File: src/rtl/lcd_pkg.sv
// Shared constants and FSM encoding for the 2-line text-LCD buffer
// and the downstream LCD controller.
package lcd_pkg;

  localparam int          COLS   = 16;
  localparam int          CHAR_W = 8;
  localparam logic [7:0]  BLANK  = 8'h20;

  localparam logic [7:0]  ASCII_SPACE = 8'h20;
  localparam logic [7:0]  ASCII_DOT   = 8'h2E;
  localparam logic [7:0]  ASCII_ZERO  = 8'h30;

  typedef enum logic [1:0] {
    S_IDLE  = 2'd0,
    S_ROT   = 2'd1,
    S_CLEAR = 2'd2
  } state_e;

endpackage

File: src/rtl/lcd_char_ram.sv
// 2 x COLS character store: one write port, one registered read port.
// Reads return the pre-edge contents of the addressed cell.
module lcd_char_ram
  import lcd_pkg::*;
#(
  parameter int                 COLS   = lcd_pkg::COLS,
  parameter int                 CHAR_W = lcd_pkg::CHAR_W,
  parameter logic [CHAR_W-1:0]  BLANK  = lcd_pkg::BLANK,
  localparam int                CW     = $clog2(COLS)
) (
  input  logic              clk,
  input  logic              resetn,
  input  logic              we_i,
  input  logic              wline_i,
  input  logic [CW-1:0]     wcol_i,
  input  logic [CHAR_W-1:0] wdata_i,
  input  logic              rline_i,
  input  logic [CW-1:0]     rcol_i,
  output logic [CHAR_W-1:0] rdata_o
);

  logic [CHAR_W-1:0] mem_q [2][COLS];
  logic [CHAR_W-1:0] rdata_q;

  always_ff @(posedge clk or negedge resetn) begin
    if (!resetn) begin
      for (int l = 0; l < 2; l++) begin
        for (int c = 0; c < COLS; c++) begin
          mem_q[l][c] <= BLANK;
        end
      end
      rdata_q <= BLANK;
    end else begin
      if (we_i) begin
        mem_q[wline_i][wcol_i] <= wdata_i;
      end
      rdata_q <= mem_q[rline_i][rcol_i];
    end
  end

  assign rdata_o = rdata_q;

endmodule

File: src/rtl/lcd_text_buffer.sv
// 2x16 LCD frame buffer with per-line marquee offsets, timed clear
// and a refresh-needed flag for the LCD controller.
module lcd_text_buffer
  import lcd_pkg::*;
#(
  parameter int                 COLS   = lcd_pkg::COLS,
  parameter int                 CHAR_W = lcd_pkg::CHAR_W,
  parameter logic [CHAR_W-1:0]  BLANK  = lcd_pkg::BLANK,
  localparam int                CW     = $clog2(COLS)
) (
  input  logic              clk,
  input  logic              resetn,
  input  logic              wr_valid,
  output logic              wr_ready,
  input  logic              wr_line,
  input  logic [CW-1:0]     wr_col,
  input  logic [CHAR_W-1:0] wr_char,
  input  logic              rot_req,
  input  logic              rot_dir,
  input  logic              rot_line,
  input  logic              clr_req,
  output logic              busy,
  input  logic              rd_line,
  input  logic [CW-1:0]     rd_col,
  output logic [CHAR_W-1:0] rd_char,
  output logic              dirty,
  input  logic              dirty_ack
);

  state_e            state_q;
  logic [CW-1:0]     off_q [2];
  logic [CW:0]       cnt_q;
  logic              rdir_q;
  logic              rline_q;
  logic              dirty_q;

  logic              wr_fire;
  logic              clr_done;
  logic              dirty_set;
  logic              ram_we;
  logic              ram_wline;
  logic [CW-1:0]     ram_wcol;
  logic [CHAR_W-1:0] ram_wdata;
  logic [CW-1:0]     rd_phys;

  assign wr_ready  = (state_q == S_IDLE) && !clr_req && !rot_req;
  assign wr_fire   = wr_valid && wr_ready;
  assign clr_done  = (state_q == S_CLEAR) && (cnt_q == '1);
  assign dirty_set = wr_fire || (state_q == S_ROT) || clr_done;
  assign rd_phys   = rd_col + off_q[rd_line];

  // Clear sweeps physical cells; counter MSB selects the line.
  always_comb begin
    ram_we    = 1'b0;
    ram_wline = wr_line;
    ram_wcol  = wr_col + off_q[wr_line];
    ram_wdata = wr_char;
    unique case (1'b1)
      (state_q == S_CLEAR): begin
        ram_we    = 1'b1;
        ram_wline = cnt_q[CW];
        ram_wcol  = cnt_q[CW-1:0];
        ram_wdata = BLANK;
      end
      wr_fire: ram_we = 1'b1;
      default: ;
    endcase
  end

  always_ff @(posedge clk or negedge resetn) begin
    if (!resetn) begin
      state_q  <= S_IDLE;
      off_q[0] <= '0;
      off_q[1] <= '0;
      cnt_q    <= '0;
      rdir_q   <= 1'b0;
      rline_q  <= 1'b0;
      dirty_q  <= 1'b1;
    end else begin
      dirty_q <= dirty_set || (dirty_q && !dirty_ack);
      unique case (state_q)
        S_IDLE: begin
          if (clr_req) begin
            state_q <= S_CLEAR;
            cnt_q   <= '0;
          end else if (rot_req) begin
            state_q <= S_ROT;
            rdir_q  <= rot_dir;
            rline_q <= rot_line;
          end
        end
        S_ROT: begin
          off_q[rline_q] <= rdir_q ? off_q[rline_q] - CW'(1)
                                   : off_q[rline_q] + CW'(1);
          state_q <= S_IDLE;
        end
        S_CLEAR: begin
          cnt_q <= cnt_q + 1'b1;
          if (clr_done) begin
            off_q[0] <= '0;
            off_q[1] <= '0;
            state_q  <= S_IDLE;
          end
        end
        default: state_q <= S_IDLE;
      endcase
    end
  end

  assign busy  = (state_q != S_IDLE);
  assign dirty = dirty_q;

  lcd_char_ram #(
    .COLS   (COLS),
    .CHAR_W (CHAR_W),
    .BLANK  (BLANK)
  ) u_ram (
    .clk     (clk),
    .resetn  (resetn),
    .we_i    (ram_we),
    .wline_i (ram_wline),
    .wcol_i  (ram_wcol),
    .wdata_i (ram_wdata),
    .rline_i (rd_line),
    .rcol_i  (rd_phys),
    .rdata_o (rd_char)
  );

endmodule

File: config.mk
export PLATFORM = ihp-sg13g2
export DESIGN_NAME = lcd_text_buffer
export DESIGN_NICKNAME = d
export VERILOG_FILES = /design/src/rtl/lcd_pkg.sv /design/src/rtl/lcd_char_ram.sv /design/src/rtl/lcd_text_buffer.sv
export SDC_FILE = /design/constraint.sdc
export NUM_CORES = 1
export LEC_CHECK = 0
export BUFFER_PORTS_ARGS = -buffer_cell sg13g2_buf_2
export CORE_ASPECT_RATIO = 1.4
export CORE_MARGIN = 30
export CORE_UTILIZATION = 45
export CTS_CLUSTER_DIAMETER = 80
export CTS_CLUSTER_SIZE = 8
export DETAILED_ROUTE_END_ITERATION = 16
export PLACE_DENSITY = 0.62
export SYNTH_ARGS = -nofsm -noshare
export SYNTH_HDL_FRONTEND = slang
export SYNTH_HIERARCHICAL = 1
export SYNTH_SLANG_ARGS = --single-unit
File: constraint.sdc
create_clock -name clk -period 4.86 [get_ports clk]
set_clock_uncertainty 0.1 [all_clocks]
set_input_delay 0.243 -clock clk [delete_from_list [all_inputs] [get_ports clk]]
set_output_delay 0.243 -clock clk [all_outputs]
set_load 0.01 [all_outputs]
---- Word-level counts from Yosys, hierarchy flattened ----
Index checks and enable logic that the tools add are counted.
storage, ports and cells
  bits in registers ....................... 282
  logic and storage cells ................. 126
  output and inout port bits .............. 11
cells by class
  add/sub/neg operators ................... 5
  multiplexer cells ....................... 36
  bitwise logic cells ..................... 7
  eq/ne operators ......................... 6
  reductions and logical operators ........ 23
  $lt $le $gt $ge ......................... 9
operator list
  kind                                                                          number
  128-bit two-way mux                                                           4
  256-bit bitwise mux                                                           1
  128-bit demux with 1-bit select                                               1
  4-bit two-way mux                                                             12
  8-bit two-way mux                                                             5
  8-bit binary-select mux with 4-bit select                                     1
  8-bit demux with 4-bit select                                                 1
  8-bit case mux with 2 select lines                                            1
  5-bit >= comparator, second input constant                                    2
  4-bit NOT with 5-bit output                                                   2
  5-bit case mux with 2 select lines                                            1
  4-bit adder                                                                   2
  8-bit bitwise mux                                                             1
  2-bit >= comparator, second input constant                                    4
  1-bit logical AND                                                             8
  1-bit NOT with 2-bit output                                                   4
  2-bit two-way mux                                                             3
  2-bit AND reduction                                                           3
  2-bit nonzero test                                                            3
  5-bit by 1-bit adder with 5-bit output, second input constant                 1
  5-bit equality test, second input constant                                    1
  5-bit by 1-bit less-than comparator with 1-bit output, second input constant  1
  5-bit two-way mux                                                             1
  4-bit by 1-bit adder with 4-bit output, second input constant                 1
  15 further kinds                                                              22

---- Logic depth before layout (Yosys ltp) ----
  word-level depth ........................ 14
  gate-level depth with buffers ........... 12

---- By module ----
Netlist, hierarchy kept.
by module, submodules not included
  module           times used  area an instance (um2)  cells an instance
  lcd_char_ram     1           22533.0                 829
  lcd_text_buffer  1           2732.0                  197

---- Worst setup path after synthesis ----
Ideal clock, no wire load.
  kind .................................... input -> register
  start point ............................. input wr_line
  end point ............................... register u_ram/mem_q[88] (netlist name)
  data arrival time ....................... 1644 ps
  setup time .............................. 122 ps
  stages on the path ...................... 12
  path buffers ............................ 3
  slack ................................... 2994 ps
  path through ............................ buf_8 -> mux2_2 -> a22oi_1 -> nand2_1 -> xnor2_1 -> o21ai_1 -> buf_8 -> nor2b_1 -> nand2_1 -> nor3_1 -> buf_4 -> mux2_1
on the way
  word-level cells in the longest chain between the ends .. 14
RTL lines
  element                                                                                                             RTL line               source
  start: declaration                                                                                                  lcd_text_buffer.sv:15  input logic wr_line,
  1-bit NOT with 2-bit output (not written as such) *                                                                 lcd_text_buffer.sv:56  ram_wcol = wr_col + off_q[wr_line];
  4-bit two-way mux (not written as such) * (3 in series)                                                             lcd_text_buffer.sv:56
  4-bit adder *                                                                                                       lcd_text_buffer.sv:56
  4-bit two-way mux *                                                                                                 lcd_text_buffer.sv:58  unique case (1'b1)
  via ram_wcol[2]                                                                                                     lcd_text_buffer.sv:42  logic [CW-1:0] ram_wcol;
  4-bit NOT with 5-bit output (not written as such) *                                                                 lcd_char_ram.sv:35     mem_q[wline_i][wcol_i] <= wdata_i;
  5-bit >= comparator (not written as such) or 5-bit by 1-bit less-than comparator with 1-bit output (tied branches)  lcd_char_ram.sv:35
  1-bit logical AND (not written as such)                                                                             lcd_char_ram.sv:35
  8-bit two-way mux (not written as such)                                                                             lcd_char_ram.sv:35
  8-bit demux with 4-bit select *                                                                                     lcd_char_ram.sv:35
  128-bit two-way mux (not written as such) *                                                                         lcd_char_ram.sv:35
  128-bit demux with 1-bit select *                                                                                   lcd_char_ram.sv:35
  256-bit bitwise mux *                                                                                               lcd_char_ram.sv:35
  end signal: indexed assignment                                                                                      lcd_char_ram.sv:35
  end: declaration                                                                                                    lcd_char_ram.sv:22     logic [CHAR_W-1:0] mem_q [2][COLS];
Mark *: on every way through the listed nets, which the timed path passes. The rest lies on a longest branch. The select of a mux whose other input is x is not followed.
A chain may end at the register's enable or synchronous reset.

---- Worst setup path in the final report ----
  start point ............................. register off_q[0] (netlist name)
  end point ............................... register u_ram/mem_q[58] (netlist name)
on the way
  word-level cells in the longest chain between the ends .. 13
RTL lines
  element                                                                                                             RTL line               source
  start: declaration                                                                                                  lcd_text_buffer.sv:31  logic [CW-1:0] off_q [2];
  start signal: indexed assignment                                                                                    lcd_text_buffer.sv:93  off_q[rline_q] <= rdir_q ? off_q[rline_q] - CW'(1)
  4-bit two-way mux (not written as such) * (3 in series)                                                             lcd_text_buffer.sv:56
  4-bit adder *                                                                                                       lcd_text_buffer.sv:56
  4-bit two-way mux *                                                                                                 lcd_text_buffer.sv:58
  via ram_wcol[3]                                                                                                     lcd_text_buffer.sv:42
  4-bit NOT with 5-bit output (not written as such) *                                                                 lcd_char_ram.sv:35
  5-bit >= comparator (not written as such) or 5-bit by 1-bit less-than comparator with 1-bit output (tied branches)  lcd_char_ram.sv:35
  1-bit logical AND (not written as such)                                                                             lcd_char_ram.sv:35
  8-bit two-way mux (not written as such)                                                                             lcd_char_ram.sv:35
  8-bit demux with 4-bit select *                                                                                     lcd_char_ram.sv:35
  128-bit two-way mux (not written as such) *                                                                         lcd_char_ram.sv:35
  128-bit demux with 1-bit select *                                                                                   lcd_char_ram.sv:35
  256-bit bitwise mux *                                                                                               lcd_char_ram.sv:35
Marked as above.

==> results.txt <==
Status = complete, no violations
Row Count = 74
Overall Power = 7.79 mW
Final WS setup = 2160 ps
Die W = 260 µm
Net Count, Synth = 1052
Final Util = 49.5%
Top_reg_cell synth = dfrbpq_1
Measured slew at the worst slew-check pin = 943 ps
Synth warn = 4
Sequential area share after synthesis = 54.7%
Setup-failing EPs final = 0
Post-Syn Instances = 1026
Drt first pass iters = 4
Post-layout minimum cycle time = 2700 ps
Final hold viol count = 0
Die Y-Extent = 340 µm
Area contributors post-synth = dfrbpq_1 55%, mux2_1 19%, mux4_1 9.0%, mux2_2 2.3%, buf_8 1.6%
GRT Total Usage = 6.57%
DRC Markers = 0
PortBufs = 36
Largest net degree at the start of global routing = 9
Final Wtd Congestion = 0.495
CP arrival = 2740 ps
Crit path capture type = flop
# clock sinks = 282
Worst-path fanout max = 8
First-pass GRT wire length = 67100 µm
Clock Root Buffer = buf_16
CTS tree = done
Setup TNS = 0 ps
Gr ovfl total = 0
Hold WS = 69.6 ps
WL final = 45100 µm
H-Tree Depth = 3
Synthesis-to-layout area growth = 9.53%
Post-CTS setup buffer count = 0
# hold bufs at CTS = 0
Clk buf depth = 3
Final ANT Viol Nets = 0
Die area = 88600 µm²
Max Slew Vio Count = 0
Hold Path Class = in -> reg
Inserted Diodes = 0
Via density per instance = 7.35
Routed length per instance = 39.6 µm
CORE AREA = 55900 µm²
Post-Synthesis Mean Instance Area = 24.6 µm²
Unrepaired setup endpoints after global routing = no
Max incr delay on CP = 710 ps
Max Cap Violations = 0
Max_slew headroom = 62.4%
Distinct cells, synth = 30
Area leader, netlist = dfrbpq_1
Placed wire-length estimate = 34100 µm
Number of CTS-inserted buffers = 45
Startpoint Class = flop
Via count = 8377
Leakage power = 1960 nW
Post-synthesis cell area = 25300 µm²
Number of global-route vias before repair = 8934
Pins over their fanout limit = 0
Clock Pin Slew Worst Setup and Hold Paths = 30 ps
Post-route insts no fill = 1140
CTS resizes = 0
Antenna violations before repair = 0
Data required, critical path = 4900 ps
Initial Util = 45.2%
Drt initial violations = 423
Placed insts = 1090
Cells along the critical path = buf_1 > and2_1 > a221oi_1 > a221oi_1 > a22oi_1 > nand2b_1 > buf_1 > nor2b_1 > nand2_1 > nor3_1 > mux2_1
Max Freq = 371 MHz
Yosys top cell area share = 54.7%
Ratio of cells with drive above 1 in the final layout = 10.4%
Slowest stage cell, crit path = nor3_1
Worst VDD drop = 0.00699 V
Final nets = 1163
Placed Area = 25400 µm²
Top Ports = 37
Fin area = 27700 µm²
Worst-Skew Late Latency = 270 ps
Setup WS pre-CTS = 2130 ps
Setup CP Type = reg -> reg
Tap Cells = 0
P per Cell Area = 281 nW/µm²
#FFs+latches synth = 282
Crit share post-route = 55.5%
[logic make-up after synthesis]
logic type,synth area share (%)
DFF,54.7
muxes,30.8
AOI/OAI and AO/OA,2.92
xor gates and xnor gates,0.804
and+or+nand+nor,5.93
buffers and inverters,4.86
[registers in the layout (all words and copies together), names as in the netlist]
signal	cells
dirty	1
rdir_q	1
u_ram/mem_q	256
u_ram/rdata_o	8
state_q	2
cnt_q	5
rline_q	1
off_q	8
[synthesized netlist by cell type, drive strengths merged, types with 10 or more instances]
cell	n
mux2	300
dfrbpq	282
buf	104
mux4	60
nor2	56
o21ai	38
nand2	30
nor3	19
and2	18
a21oi	16
nor2b	16
inv	15
a22oi	13
nand2b	10
nand3	10
[critical path, delay by kind of cell, from the launching register on]
| family | cells | cell delay, ps |
|---|---|---|
| AOI/OAI and AO/OA | 3 | 370 |
| muxes | 1 | 300 |
| DFF | 1 | 200 |
| and+or+nand+nor | 5 | 1260 |
| buffers and inverters | 2 | 360 |
[power by group]
group	internal [mW]	switching, mW	total [mW]
Clock	1.49	0.699	2.19
Sequential	3.76	0.161	3.92
Combinational	0.928	0.747	1.68
Total	6.18	1.61	7.79
[cell type report]
class / instances / area (µm²)
Clock buffer: 50 / 2270
Multi-Input combinational cell: 625 / 10200
Fill cell: 2924 / 28200
Sequential cell: 282 / 13800
Inverter: 15 / 81.6
Timing Repair Buffer: 168 / 1290
[layer usage]
metal / global-route usage (%) / up-vias / routed length [µm] / share of wire (%)
Metal4: 0.115 / 2 / 845 / 1.9
Metal3: 9.89 / 117 / 19000 / 42
Metal2: 17.0 / 4055 / 25200 / 56
Metal1: - / 4203 / - / -
Metal5: 0 / - / 33 / 0.073
[layout by cell type (no fill, tap or decap)]
| cell type | netlist | final |
|---|---|---|
| mux4_1 | 60 | 60 |
| and4_1 | 1 | 1 |
| dfrbpq_1 | 282 | 282 |
| nor2_1 | 54 | 54 |
| or4_1 | 3 | 3 |
| buf_16 | 0 | 50 |
| buf_1 | 48 | 131 |
| inv_1 | 15 | 15 |
| nand2_1 | 30 | 30 |
| xor2_1 | 5 | 5 |
| buf_2 | 31 | 37 |
| nor4_1 | 9 | 9 |
| nand2b_1 | 10 | 10 |
| nor2_2 | 2 | 2 |
| xnor2_1 | 9 | 9 |
| nor3_2 | 1 | 1 |
| nand3_1 | 10 | 10 |
| mux2_2 | 29 | 29 |
| o21ai_1 | 38 | 38 |
| nand4_1 | 3 | 3 |
| and2_1 | 18 | 18 |
| nor2b_1 | 16 | 16 |
| nor3_1 | 18 | 18 |
| a221oi_1 | 3 | 3 |
| a22oi_1 | 13 | 13 |
| a21o_1 | 5 | 5 |
| a21oi_1 | 16 | 16 |
| or2_1 | 1 | 1 |
| mux2_1 | 271 | 271 |
[final timing paths]
path | slack (ps) | cells past startpoint | start | end
max | 2160 | 11 | off_q[0] | u_ram/mem_q[58]
min | 70 | 2 | rot_line | rline_q
max reg2reg | 2160 | 11 | off_q[0] | u_ram/mem_q[58]
min reg2reg | 180 | 2 | u_ram/mem_q[221] | u_ram/mem_q[221]
max in group asynchronous | 3250 | 7 | resetn | u_ram/mem_q[222]
min in group asynchronous | 130 | 1 | resetn | u_ram/mem_q[228]
No activity file was read; power rests on OpenSTA's default activity.
